**config.mk**
```make
export PLATFORM = asap7
export DESIGN_NAME = latch_write_sequencer_flat
export DESIGN_NICKNAME = d
export VERILOG_FILES = /design/src/rtl/latch_write_sequencer_if.sv /design/src/rtl/latch_write_sequencer.sv /design/src/flat_wrapper.sv
export SDC_FILE = /design/constraint.sdc
export NUM_CORES = 1
export LEC_CHECK = 0
export BUFFER_PORTS_ARGS = -buffer_cell BUFx2_ASAP7_75t_R
export CAP_MARGIN = 20
export CELL_PAD_IN_SITES_DETAIL_PLACEMENT = 0
export CELL_PAD_IN_SITES_GLOBAL_PLACEMENT = 1
export CORE_UTILIZATION = 47
export CORNER = BC
export DETAILED_ROUTE_END_ITERATION = 6
export GPL_TIMING_DRIVEN = 0
export PLACE_DENSITY = 0.91
export SYNTH_ARGS = -nofsm -noshare
export SYNTH_HDL_FRONTEND = slang
export SYNTH_SLANG_ARGS = --single-unit
```
**constraint.sdc**
```tcl
# times in ps, capacitances in fF
create_clock -name CLK -period 360 [get_ports CLK]
set_clock_uncertainty 20 [all_clocks]
set_input_delay 36 -clock CLK [delete_from_list [all_inputs] [get_ports CLK]]
set_output_delay 36 -clock CLK [all_outputs]
set_load 0.5 [all_outputs]
```
**src/rtl/latch_write_sequencer_if.sv**
```systemverilog
// Handshake and latch-side signals of the latch write sequencer.
// The master drives words and latch readback; the slave is the sequencer.
interface latch_write_sequencer_if #(
  parameter int WIDTH = 8
);
  logic [WIDTH-1:0] DATA_IN;
  logic             VALID;
  logic             READY;
  logic             EN;
  logic             D;
  logic             Q_IN;
  logic             BUSY;
  logic             DONE;
  logic             ERR;

  modport master (
    output DATA_IN, VALID, Q_IN,
    input  READY, EN, D, BUSY, DONE, ERR
  );

  modport slave (
    input  DATA_IN, VALID, Q_IN,
    output READY, EN, D, BUSY, DONE, ERR
  );
endinterface

```
**src/rtl/latch_write_sequencer.sv**
```systemverilog
// Serialises a parallel word MSB-first into a downstream D latch using a
// SETUP/STROBE/HOLD pattern per bit, and checks each bit via latch readback.
module latch_write_sequencer #(
  parameter int WIDTH = 8
) (
  input logic                    CLK,
  input logic                    RST_N,
  latch_write_sequencer_if.slave bus
);
  localparam logic [2:0] IDLE   = 3'd0;
  localparam logic [2:0] SETUP  = 3'd1;
  localparam logic [2:0] STROBE = 3'd2;
  localparam logic [2:0] HOLD   = 3'd3;
  localparam logic [2:0] FIN    = 3'd4;
  localparam int         IW     = (WIDTH > 1) ? $clog2(WIDTH) : 1;

  logic [2:0]       state_q, state_d;
  logic [WIDTH-1:0] shadow_q, shadow_d;
  logic [IW-1:0]    idx_q, idx_d;
  logic             en_q, en_d;
  logic             d_q, d_d;
  logic             busy_q, busy_d;
  logic             done_q, done_d;
  logic             err_q, err_d;
  logic             ready_q, ready_d;

  always_comb begin
    state_d  = state_q;
    shadow_d = shadow_q;
    idx_d    = idx_q;
    err_d    = err_q;
    d_d      = d_q;
    case (state_q)
      IDLE: begin
        if (bus.VALID) begin
          shadow_d = bus.DATA_IN;
          err_d    = 1'b0;
          idx_d    = IW'(WIDTH - 1);
          state_d  = SETUP;
        end
      end
      SETUP:  state_d = STROBE;
      STROBE: state_d = HOLD;
      HOLD: begin
        if (bus.Q_IN != shadow_q[idx_q]) err_d = 1'b1;
        if (idx_q == '0) begin
          state_d = FIN;
        end else begin
          idx_d   = idx_q - 1'b1;
          state_d = SETUP;
        end
      end
      FIN:     state_d = IDLE;
      default: state_d = IDLE;
    endcase

    // Outputs are decoded from the next state so they register in step with it.
    if (state_d == SETUP) d_d = shadow_d[idx_d];
    en_d    = (state_d == STROBE);
    busy_d  = (state_d != IDLE);
    ready_d = (state_d == IDLE);
    done_d  = (state_d == FIN);
  end

  always_ff @(posedge CLK) begin
    if (!RST_N) begin
      state_q  <= IDLE;
      shadow_q <= '0;
      idx_q    <= '0;
      en_q     <= 1'b0;
      d_q      <= 1'b0;
      busy_q   <= 1'b0;
      done_q   <= 1'b0;
      err_q    <= 1'b0;
      ready_q  <= 1'b1;
    end else begin
      state_q  <= state_d;
      shadow_q <= shadow_d;
      idx_q    <= idx_d;
      en_q     <= en_d;
      d_q      <= d_d;
      busy_q   <= busy_d;
      done_q   <= done_d;
      err_q    <= err_d;
      ready_q  <= ready_d;
    end
  end

  assign bus.READY = ready_q;
  assign bus.EN    = en_q;
  assign bus.D     = d_q;
  assign bus.BUSY  = busy_q;
  assign bus.DONE  = done_q;
  assign bus.ERR   = err_q;
endmodule

```
**src/flat_wrapper.sv**
```systemverilog
// flat-port wrapper written by rule: the top's interface ports become plain ports
module latch_write_sequencer_flat 
#(
  parameter int WIDTH = 8
)
  (CLK, RST_N, bus_DATA_IN, bus_VALID, bus_Q_IN, bus_READY, bus_EN, bus_D, bus_BUSY, bus_DONE, bus_ERR);
  latch_write_sequencer_if #(.WIDTH(WIDTH)) bus_i ();
  input logic CLK;
  input logic RST_N;
  input wire logic [$bits(bus_i.DATA_IN)-1:0] bus_DATA_IN;
  input wire logic [$bits(bus_i.VALID)-1:0] bus_VALID;
  input wire logic [$bits(bus_i.Q_IN)-1:0] bus_Q_IN;
  output wire logic [$bits(bus_i.READY)-1:0] bus_READY;
  output wire logic [$bits(bus_i.EN)-1:0] bus_EN;
  output wire logic [$bits(bus_i.D)-1:0] bus_D;
  output wire logic [$bits(bus_i.BUSY)-1:0] bus_BUSY;
  output wire logic [$bits(bus_i.DONE)-1:0] bus_DONE;
  output wire logic [$bits(bus_i.ERR)-1:0] bus_ERR;
  assign bus_i.DATA_IN = bus_DATA_IN;
  assign bus_i.VALID = bus_VALID;
  assign bus_i.Q_IN = bus_Q_IN;
  assign bus_READY = bus_i.READY;
  assign bus_EN = bus_i.EN;
  assign bus_D = bus_i.D;
  assign bus_BUSY = bus_i.BUSY;
  assign bus_DONE = bus_i.DONE;
  assign bus_ERR = bus_i.ERR;
  latch_write_sequencer #(.WIDTH(WIDTH)) u_core (.CLK(CLK), .RST_N(RST_N), .bus(bus_i));
endmodule
```
==> results of run 1 <==
==> worst max path at each step <==
| stage | startpoint | slack [ps] | cells past startpoint | end |
|---|---|---|---|---|
| final | u_core.state_q[1] | 111 | 6 | u_core.bus.D |
| after floorplan | u_core.state_q[1] | 122 | 6 | u_core.bus.D |
| after global routing | u_core.state_q[1] | 106 | 6 | u_core.bus.D |
| after CTS | u_core.state_q[1] | 111 | 6 | u_core.bus.D |
| after global placement | u_core.state_q[1] | 108 | 6 | u_core.bus.D |
| after detailed placement | u_core.state_q[1] | 108 | 6 | u_core.bus.D |
==> sequential cells by signal (all words and copies together), names as in the netlist <==
signal            flops
u_core.shadow_q       8
u_core.bus.DONE       1
u_core.state_q        2
u_core.bus.EN         1
u_core.bus.ERR        1
u_core.bus.READY      1
u_core.bus.D          1
u_core.idx_q          3
u_core.bus.BUSY       1
==> stage by stage <==
step	std cells	instance area (um^2)	setup slack, ps	power [uW]	util
after floorplan	139	16.6	122	179	-
after global placement	198	19.1	108	193	0.572
after detailed placement	198	19.1	108	193	0.572
after CTS	207	19.9	111	249	0.597
after global routing	207	19.9	106	256	0.597
final	207	19.9	111	249	0.597
==> worst max-delay path: cells and delay by family (launching register included) <==
family / cells / cell delay (ps)
and+or+nand+nor: 4 / 115
AOI/OAI and AO/OA: 2 / 56
DFF: 1 / 58
==> routing by layer <==
layer,vias to the layer above,wire length (um)
M1,536,-
M2,659,115
M3,86,151
M4,20,32
M5,0,17
M6,0,0
M7,-,0
==> power by group through the flow <==
stage | registers (uW) | logic (uW) | clock network, uW
final | 102 | 89.8 | 57.3
after CTS | 102 | 89.9 | 57.5
after global placement | 105 | 88.2 | 0
after floorplan | 104 | 75.4 | 0
after detailed placement | 105 | 88.4 | 0
after global routing | 102 | 93.7 | 59.7
==> synth_stat cells, types with 2 or more instances <==
library cell / number
DFFHQNx1: 19
BUFx2: 5
AOI211x1: 2
OR2x2: 6
AND2x2: 11
NOR2x1: 5
BUFx3: 2
AND3x1: 9
OA211x2: 16
INVx1: 20
AO21x1: 6
OA21x2: 7
OR5x1: 2
NAND2x1: 5
AND4x1: 2
OR3x1: 8
OR4x1: 3
==> cell families after synthesis <==
logic type | Yosys count
AOI/OAI and AO/OA | 36
and+or+nand+nor | 54
buffers and inverters | 30
DFF | 19
==> layout make-up <==
class                   instances  area, um^2  area share
flip-flops and latches         19        5.54       0.278
inverters                      21       0.962      0.0483
multi-input cells              90        9.19       0.461
well taps                      42        1.22      0.0615
repair buffers                 22        1.60      0.0805
clock buffers                   4       0.452      0.0227
plain buffers                   9       0.948      0.0476
==> results.py, run 1 <==
metrics = {
    "worst_setup_path": {
        "critPathMostFrequentCell": "OA211x2",
        "r2r_start": "u_core.state_q[1]",
        "critPathKind": "reg -> reg",
        "path_cells": "NOR2x1 > AND5x1 > OR3x1 > OA211x2 > OR5x1 > OA211x2",
        "cp_max_fo": 7,
        "cp-start-kind": "flip-flop",
        "rr_worst_depth": 6,
        "crit_path_end_kind": "flip-flop",
        "worst_ep_arrival_time_ps": 266,
        "crit_path_top_delay_cell": "DFFHQNx1",
        "r2r_slack_ps": 111,
        "cpPeakStageDelay_ps": 58,
        "r2r_end": "u_core.bus.D",
        "crit_required_ps": 376,
    },
    "placed_design": {
        "globalplace.congestion": 0.520,
        "hpwlAfterDp_um": 242,
        "port_buffers": 17,
    },
    "clock_network": {
        "htreeDepth": 1,
        "clock_latency_ps": 36,
        "clkTransAtPathRegs_ps": 25,
        "cts_buffer_depth": 2,
        "cts_buffers": 3,
        "cts_setup_buffers": 0,
        "cts_tree": "done",
        "cts-root-buf": "BUFx2",
        "clock-sinks": 19,
        "cts_hold_buf": 5,
        "post_cts_resized": 0,
    },
    "power_and_ir_drop": {
        "seq_power_share": 0.409,
        "clock_power_share": 0.230,
        "power_density_nw_per_um2": 12500,
        "p_int_uw": 173,
        "p_comb_frac": 0.361,
        "p_sw_frac": 0.303,
        "switchingPower_uw": 75.4,
        "leakagePower_uw": 0.0127,
        "ir_worst_vdd_uv": 6130,
    },
    "global_routing": {
        "m2_usage": 0.145,
        "grt_util_m3": 0.139,
        "grt_pass1_vias": 1254,
        "gr-max-usage-layer": "M2",
        "grt_usage": 0.0684,
        "gr-total-overflow": 0,
        "m4_usage": 0.0184,
        "grt_first_pass_wirelength_um": 527,
        "grt_max_degree": 12,
    },
    "run": {
        "maxCapViolations": 0,
    },
    "sta": {
        "setup_tns_ps": 0,
        "fin_crit_ps": 249,
        "holdWs_ps": 4.83,
        "max-slew-margin-rel": 0.854,
        "finalHoldViolCount": 0,
        "maxSlewViolCount": 0,
        "setup_viol": 0,
        "grt_setup_unrepaired": "false",
        "fin_crit_sh": 0.693,
        "worstMarginPinSlew_ps": 46.7,
        "fmax_mhz": 4010,
    },
    "finish": {
        "layout_commonest_cell": "BUFx2",
        "diodes": 0,
        "fill_cells": 191,
        "mostFrequentLayoutCells": "30 x BUFx2, 20 x INVx1, 19 x DFFHQNx1",
        "drive_gt1_frac": 0.461,
        "syn_to_final_growth_pct": 19.7,
        "fin_nets": 178,
    },
    "worst_hold_path": {
        "holdPathStages": 3,
        "hold_start": "bus_DATA_IN[1]",
        "min-delay-path-class": "in -> reg",
        "hold_path_end": "u_core.shadow_q[1]",
    },
    "die": {
        "dieWidth_um": 7.95,
        "die_area_um2": 63.2,
        "start_util": 0.498,
        "die_h_um": 7.95,
        "fp-row-count": 21,
        "core_um2": 33.4,
        "io_pins": 18,
    },
    "yosys": {
        "synthTopCellsByArea": "DFFHQNx1 33%, OA211x2 11%, AND2x2 5.8%",
        "synth_xor_area_frac": 0,
        "synth_fa_ha_area_frac": 0,
        "synth_compound_area_frac": 0.250,
        "avgSynthCellArea_um2": 0.120,
        "synth_comb_area_leader": "simple AND/OR/NAND/NOR gates",
        "synthCells": 139,
        "yosysWarnings": 1,
        "synthSimpleGateAreaFrac": 0.302,
        "synth_top_area_share": 0.333,
        "syn_nets": 151,
        "ys_seq_area_frac": 0.333,
        "yosys.area.top_type": "DFFHQNx1",
        "ys_seq_elements": 19,
        "synth.distinct_cells": 28,
        "async_reset_ff_frac": 0,
        "synth_area_um2": 16.6,
        "synth_flop_cell": "DFFHQNx1",
    },
    "routing": {
        "drt_iter0_markers": 28,
        "drtAntennaViolNets": 0,
        "vias_per_cell": 6.29,
        "first_pass_iters": 4,
        "wl_um": 317,
        "vias": 1301,
        "drc": 0,
        "wl_per_cell_um": 1.53,
    },
    "run_status": {
        "status": "completed",
    },
}
No activity file was read; power rests on OpenSTA's default activity.
==> run 2, diff against run 1 <==
--- a/config.mk
+++ b/config.mk
@@ -9,11 +9,11 @@
 export CAP_MARGIN = 20
 export CELL_PAD_IN_SITES_DETAIL_PLACEMENT = 0
 export CELL_PAD_IN_SITES_GLOBAL_PLACEMENT = 1
-export CORE_UTILIZATION = 47
+export CORE_UTILIZATION = 44
 export CORNER = BC
 export DETAILED_ROUTE_END_ITERATION = 6
 export GPL_TIMING_DRIVEN = 0
-export PLACE_DENSITY = 0.91
+export PLACE_DENSITY = 0.87
 export SYNTH_ARGS = -nofsm -noshare
 export SYNTH_HDL_FRONTEND = slang
 export SYNTH_SLANG_ARGS = --single-unit
==> constraint.sdc (replaced) <==
# times in ps, capacitances in fF
create_clock -name CLK -period 240 [get_ports CLK]
set_clock_uncertainty 20 [all_clocks]
set_input_delay 24 -clock CLK [delete_from_list [all_inputs] [get_ports CLK]]
set_output_delay 24 -clock CLK [all_outputs]
set_load 0.5 [all_outputs]
==> results.py, run 2 (synthesis results as in run 1) <==
metrics = {
    "sta": {
        "finalHoldViolCount": 0,
        "fin_crit_ps": 238,
        "max-slew-margin-rel": 0.882,
        "maxSlewViolCount": 0,
        "setup_viol": 0,
        "fmax_mhz": 4200,
        "fin_crit_sh": 0.992,
        "worstMarginPinSlew_ps": 37.9,
        "finalWorstSetupSlack_ps": 1.99,
    },
    "finish": {
        "largest_register_ffs": 8,
        "largest-register": "u_core.shadow_q",
        "fin_cells": 228,
        "mostFrequentLayoutCells": "40 x BUFx2, 20 x INVx1, 16 x OA211x2, 16 x DFFHQNx1, 11 x AND2x2",
        "fin_nets": 197,
        "syn_to_final_growth_pct": 31.2,
        "diodes": 0,
        "largestRegisters": "u_core.shadow_q (8), u_core.idx_q (3), u_core.state_q (2)",
        "final_util": 0.602,
        "layout_commonest_cell": "BUFx2",
        "drive_gt1_frac": 0.543,
    },
    "power_and_ir_drop": {
        "ir_worst_vdd_uv": 4670,
        "power_density_nw_per_um2": 18200,
        "leakagePower_uw": 0.0145,
        "total_power_uw": 398,
    },
    "worst_setup_path": {
        "rr_worst_depth": 7,
        "r2r_start": "u_core.state_q[0]",
        "cp-startpoint": "u_core.state_q[0]",
        "cp-start-kind": "flip-flop",
        "cpPeakStageDelay_ps": 51,
        "critPathMostFrequentCell": "OA211x2",
        "cp_max_fo": 7,
        "crit_path_end_kind": "flip-flop",
        "critPathKind": "reg -> reg",
        "path_cells": "BUFx6f > NOR2x2 > AND5x1 > OR3x1 > OA211x2 > OR5x1 > OA211x2",
        "crit_path_top_delay_cell": "DFFHQNx2",
        "worst_ep_arrival_time_ps": 254,
        "crit_required_ps": 256,
    },
    "clock_network": {
        "clock_latency_ps": 35,
        "cts_tree": "done",
        "cts_buffers": 3,
        "cts-root-buf": "BUFx2",
        "clock-sinks": 19,
        "clkTransAtPathRegs_ps": 26,
        "cts_buffer_depth": 2,
        "htreeDepth": 1,
    },
    "run": {
        "maxCapViolations": 0,
    },
    "routing": {
        "drtAntennaViolNets": 0,
        "wl_m2_um": 125,
        "top_layer": "M5",
        "drt_iter0_markers": 38,
        "dr_wl_m4_um": 37,
        "vias": 1450,
        "vias_per_cell": 6.36,
        "wl_um": 359,
        "wl_per_cell_um": 1.57,
        "dr_wl_m3_um": 182,
        "drc": 0,
        "first_pass_iters": 4,
    },
    "global_routing": {
        "gr-total-overflow": 0,
        "grt_usage": 0.0667,
        "grt_first_pass_wirelength_um": 567,
        "grt_max_degree": 12,
        "grt_pass1_vias": 1324,
    },
    "die": {
        "dieWidth_um": 8.15,
        "start_util": 0.459,
        "fp-row-count": 22,
        "die_h_um": 8.15,
        "die_area_um2": 66.4,
        "io_pins": 18,
        "core_um2": 36.2,
    },
    "placed_design": {
        "place_ws_ps": -10.8,
        "dp.cells": 200,
        "globalplace.congestion": 0.520,
        "hpwlAfterDp_um": 248,
        "port_buffers": 17,
    },
    "worst_hold_path": {
        "min-delay-path-class": "in -> reg",
        "holdPathStages": 3,
        "hold_start": "RST_N",
    },
    "run_status": {
        "status": "completed",
    },
}
==> run 2: metal layers <==
layer,track usage,vias to the layer above
M1,-,574
M2,0.132,734
M3,0.144,122
M4,0.0198,20
M5,0.0279,0
M6,0,0
M7,0,-
==> run 2: final cells by class <==
cell class	instances	area, um^2
Inverter	21	0.962
Tap cell	44	1.28
Multi-Input combinational cell	90	9.30
Timing Repair Buffer	41	3.24
Sequential cell	19	5.58
Buffer	9	1.01
Clock buffer	4	0.452
Fill cell	201	14.4
==> run 2: critical path: cells and delay by family, from the launching register on <==
family	cells	cell delay, ps
flops	1	51
buf+inv	1	16
compound gates	2	56
simple gates	4	94
==> run 2: final timing paths <==
check / end / slack [ps]
hold / removal: u_core.state_q[0] / 0.7
setup reg to reg: u_core.bus.D / 2
hold reg to reg: u_core.bus.ERR / 32
setup / recovery: u_core.bus.D / 2
==> run 2: where the power goes <==
| part | total (uW) | switching [uW] | internal [uW] |
|---|---|---|---|
| clock network | 86.2 | 41.0 | 45.2 |
| registers | 152 | 10.4 | 142 |
| logic | 159 | 69.0 | 90.2 |
==> run 2: repair_timing <==
action                     in CTS  in global routing
cloned                          0                  1
setup buffers                   2                  7
pin swaps                       0                  4
hold endpoints to repair        9                  0
hold buffers                   14                  0
setup endpoints to repair       1                  2
gates resized for setup         3                  4
==> run 2: per-stage QoR <==
step | area, um^2 | TNS, ps | hold slack [ps]
final | 21.8 | 0 | 0.684
after global routing | 21.8 | -1.21 | 1.11
after CTS | 20.9 | 0 | 1.35
after detailed placement | 19.2 | -11.4 | 26.5
after global placement | 19.2 | -10.7 | 26.4
after floorplan | 16.6 | 0 | 5.19
==> run 3, diff against run 2 <==
--- a/config.mk
+++ b/config.mk
@@ -14,6 +14,7 @@
 export DETAILED_ROUTE_END_ITERATION = 6
 export GPL_TIMING_DRIVEN = 0
 export PLACE_DENSITY = 0.87
+export RECOVER_POWER = 25
 export SYNTH_ARGS = -nofsm -noshare
 export SYNTH_HDL_FRONTEND = slang
 export SYNTH_SLANG_ARGS = --single-unit
==> results.py, run 3 (synthesis results as in run 1) <==
metrics = {
    "routing": {
        "vias": 1450,
        "first_pass_iters": 4,
        "drt_iter0_markers": 38,
        "wl_um": 359,
        "drtAntennaViolNets": 0,
        "drc": 0,
        "wl_per_cell_um": 1.57,
        "vias_per_cell": 6.36,
    },
    "worst_setup_path": {
        "cp_max_fo": 7,
        "cp-start-kind": "flip-flop",
        "crit_required_ps": 256,
        "crit_path_end_kind": "flip-flop",
        "worst_ep_arrival_time_ps": 254,
        "critPathKind": "reg -> reg",
    },
    "die": {
        "core_um2": 36.2,
        "die_area_um2": 66.4,
        "dieWidth_um": 8.15,
        "die_h_um": 8.15,
        "io_pins": 18,
        "start_util": 0.459,
        "fp-row-count": 22,
    },
    "sta": {
        "finalHoldViolCount": 0,
        "maxSlewViolCount": 0,
        "worstMarginPinSlew_ps": 37.9,
        "fin_crit_ps": 238,
        "fin_crit_sh": 0.992,
        "max-slew-margin-rel": 0.882,
        "setup_viol": 0,
        "setup_tns_ps": 0,
        "fmax_mhz": 4200,
    },
    "placed_design": {
        "globalplace.congestion": 0.520,
        "dp.cells": 200,
        "port_buffers": 17,
        "hpwlAfterDp_um": 248,
        "place_area_um2": 19.2,
    },
    "clock_network": {
        "cts-root-buf": "BUFx2",
        "clock-sinks": 19,
        "htreeDepth": 1,
        "cts_tree": "done",
        "clock_latency_ps": 35,
        "cts_buffers": 3,
        "clkTransAtPathRegs_ps": 26,
        "cts_buffer_depth": 2,
    },
    "worst_hold_path": {
        "min-delay-path-class": "in -> reg",
    },
    "power_and_ir_drop": {
        "power_density_nw_per_um2": 18200,
        "ir_worst_vdd_uv": 4670,
        "total_power_uw": 397,
        "leakagePower_uw": 0.0144,
    },
    "finish": {
        "largest_register_ffs": 8,
        "syn_to_final_growth_pct": 31.1,
        "final_util": 0.602,
        "fin_cells": 228,
        "diodes": 0,
        "layout_commonest_cell": "BUFx2",
        "fin_nets": 197,
        "mostFrequentLayoutCells": "41 x BUFx2, 20 x INVx1, 16 x OA211x2, 16 x DFFHQNx1, 11 x AND2x2",
        "largest-register": "u_core.shadow_q",
        "drive_gt1_frac": 0.543,
        "largestRegisters": "u_core.shadow_q (8), u_core.idx_q (3), u_core.state_q (2)",
        "stdcell_area_um2": 21.8,
    },
    "run_status": {
        "status": "completed",
    },
    "global_routing": {
        "gr-total-overflow": 0,
        "grt_first_pass_wirelength_um": 567,
        "grt_pass1_vias": 1324,
        "grt_usage": 0.0667,
        "grt_max_degree": 12,
    },
    "run": {
        "maxCapViolations": 0,
    },
}
[run 3: cell types whose count changed in the layout (fill, tap and decap cells not counted)]
cell / delta
BUFx2: +1
BUFx3: -1
[run 3: per-layer routing]
metal	global-route usage	routed length, um
M7	0	0
M6	0	0
M5	0.0279	14
M4	0.0198	37
M3	0.144	182
M2	0.132	125
[run 3: final cells by class]
class	instances	area, um^2
plain buffers	9	0.991
fillers	201	14.4
well taps	44	1.28
flip-flops and latches	19	5.58
inverters	21	0.962
repair buffers	41	3.24
clock buffers	4	0.452
multi-input cells	90	9.30
[run 3: repair_timing]
action / CTS / global route
endpoints found under the setup margin: 1 / 2
hold buffers: 14 / 0
gates cloned: 0 / 1
setup buffers: 2 / 7
gates resized for setup: 3 / 4
endpoints found under the hold margin: 9 / 0
pin swaps: 0 / 4
[run 3: where the power goes]
part | switching [uW] | internal, uW
Clock | 41.0 | 45.2
Combinational | 69.0 | 89.9
Sequential | 10.4 | 142
[run 3: worst max-delay path: stages (launching register included)]
cell and delay [ps]:
DFFHQNx2 51, BUFx6f 16, NOR2x2 13, AND5x1 25, OR3x1 26, OA211x2 29
OR5x1 30, OA211x2 27
[run 3: stage by stage]
| step | setup slack, ps | hold slack [ps] |
|---|---|---|
| 3_5_place_dp | -10.8 | 26.5 |
| 3_3_place_gp | -10.2 | 26.4 |
| 4_1_cts | 0.955 | 1.35 |
| 6_report | 1.99 | 0.684 |
| 2_1_floorplan | 1.95 | 5.19 |
| 5_1_grt | -1.21 | 1.11 |
[run 3: final timing paths]
path | depth (start not counted) | from | endpoint | slack (ps)
worst max-delay path | 7 | u_core.state_q[0] | u_core.bus.D | 2
worst min-delay path | 3 | RST_N | u_core.state_q[0] | 0.7
worst max register to register | 7 | u_core.state_q[0] | u_core.bus.D | 2
worst min register to register | 2 | u_core.bus.ERR | u_core.bus.ERR | 32
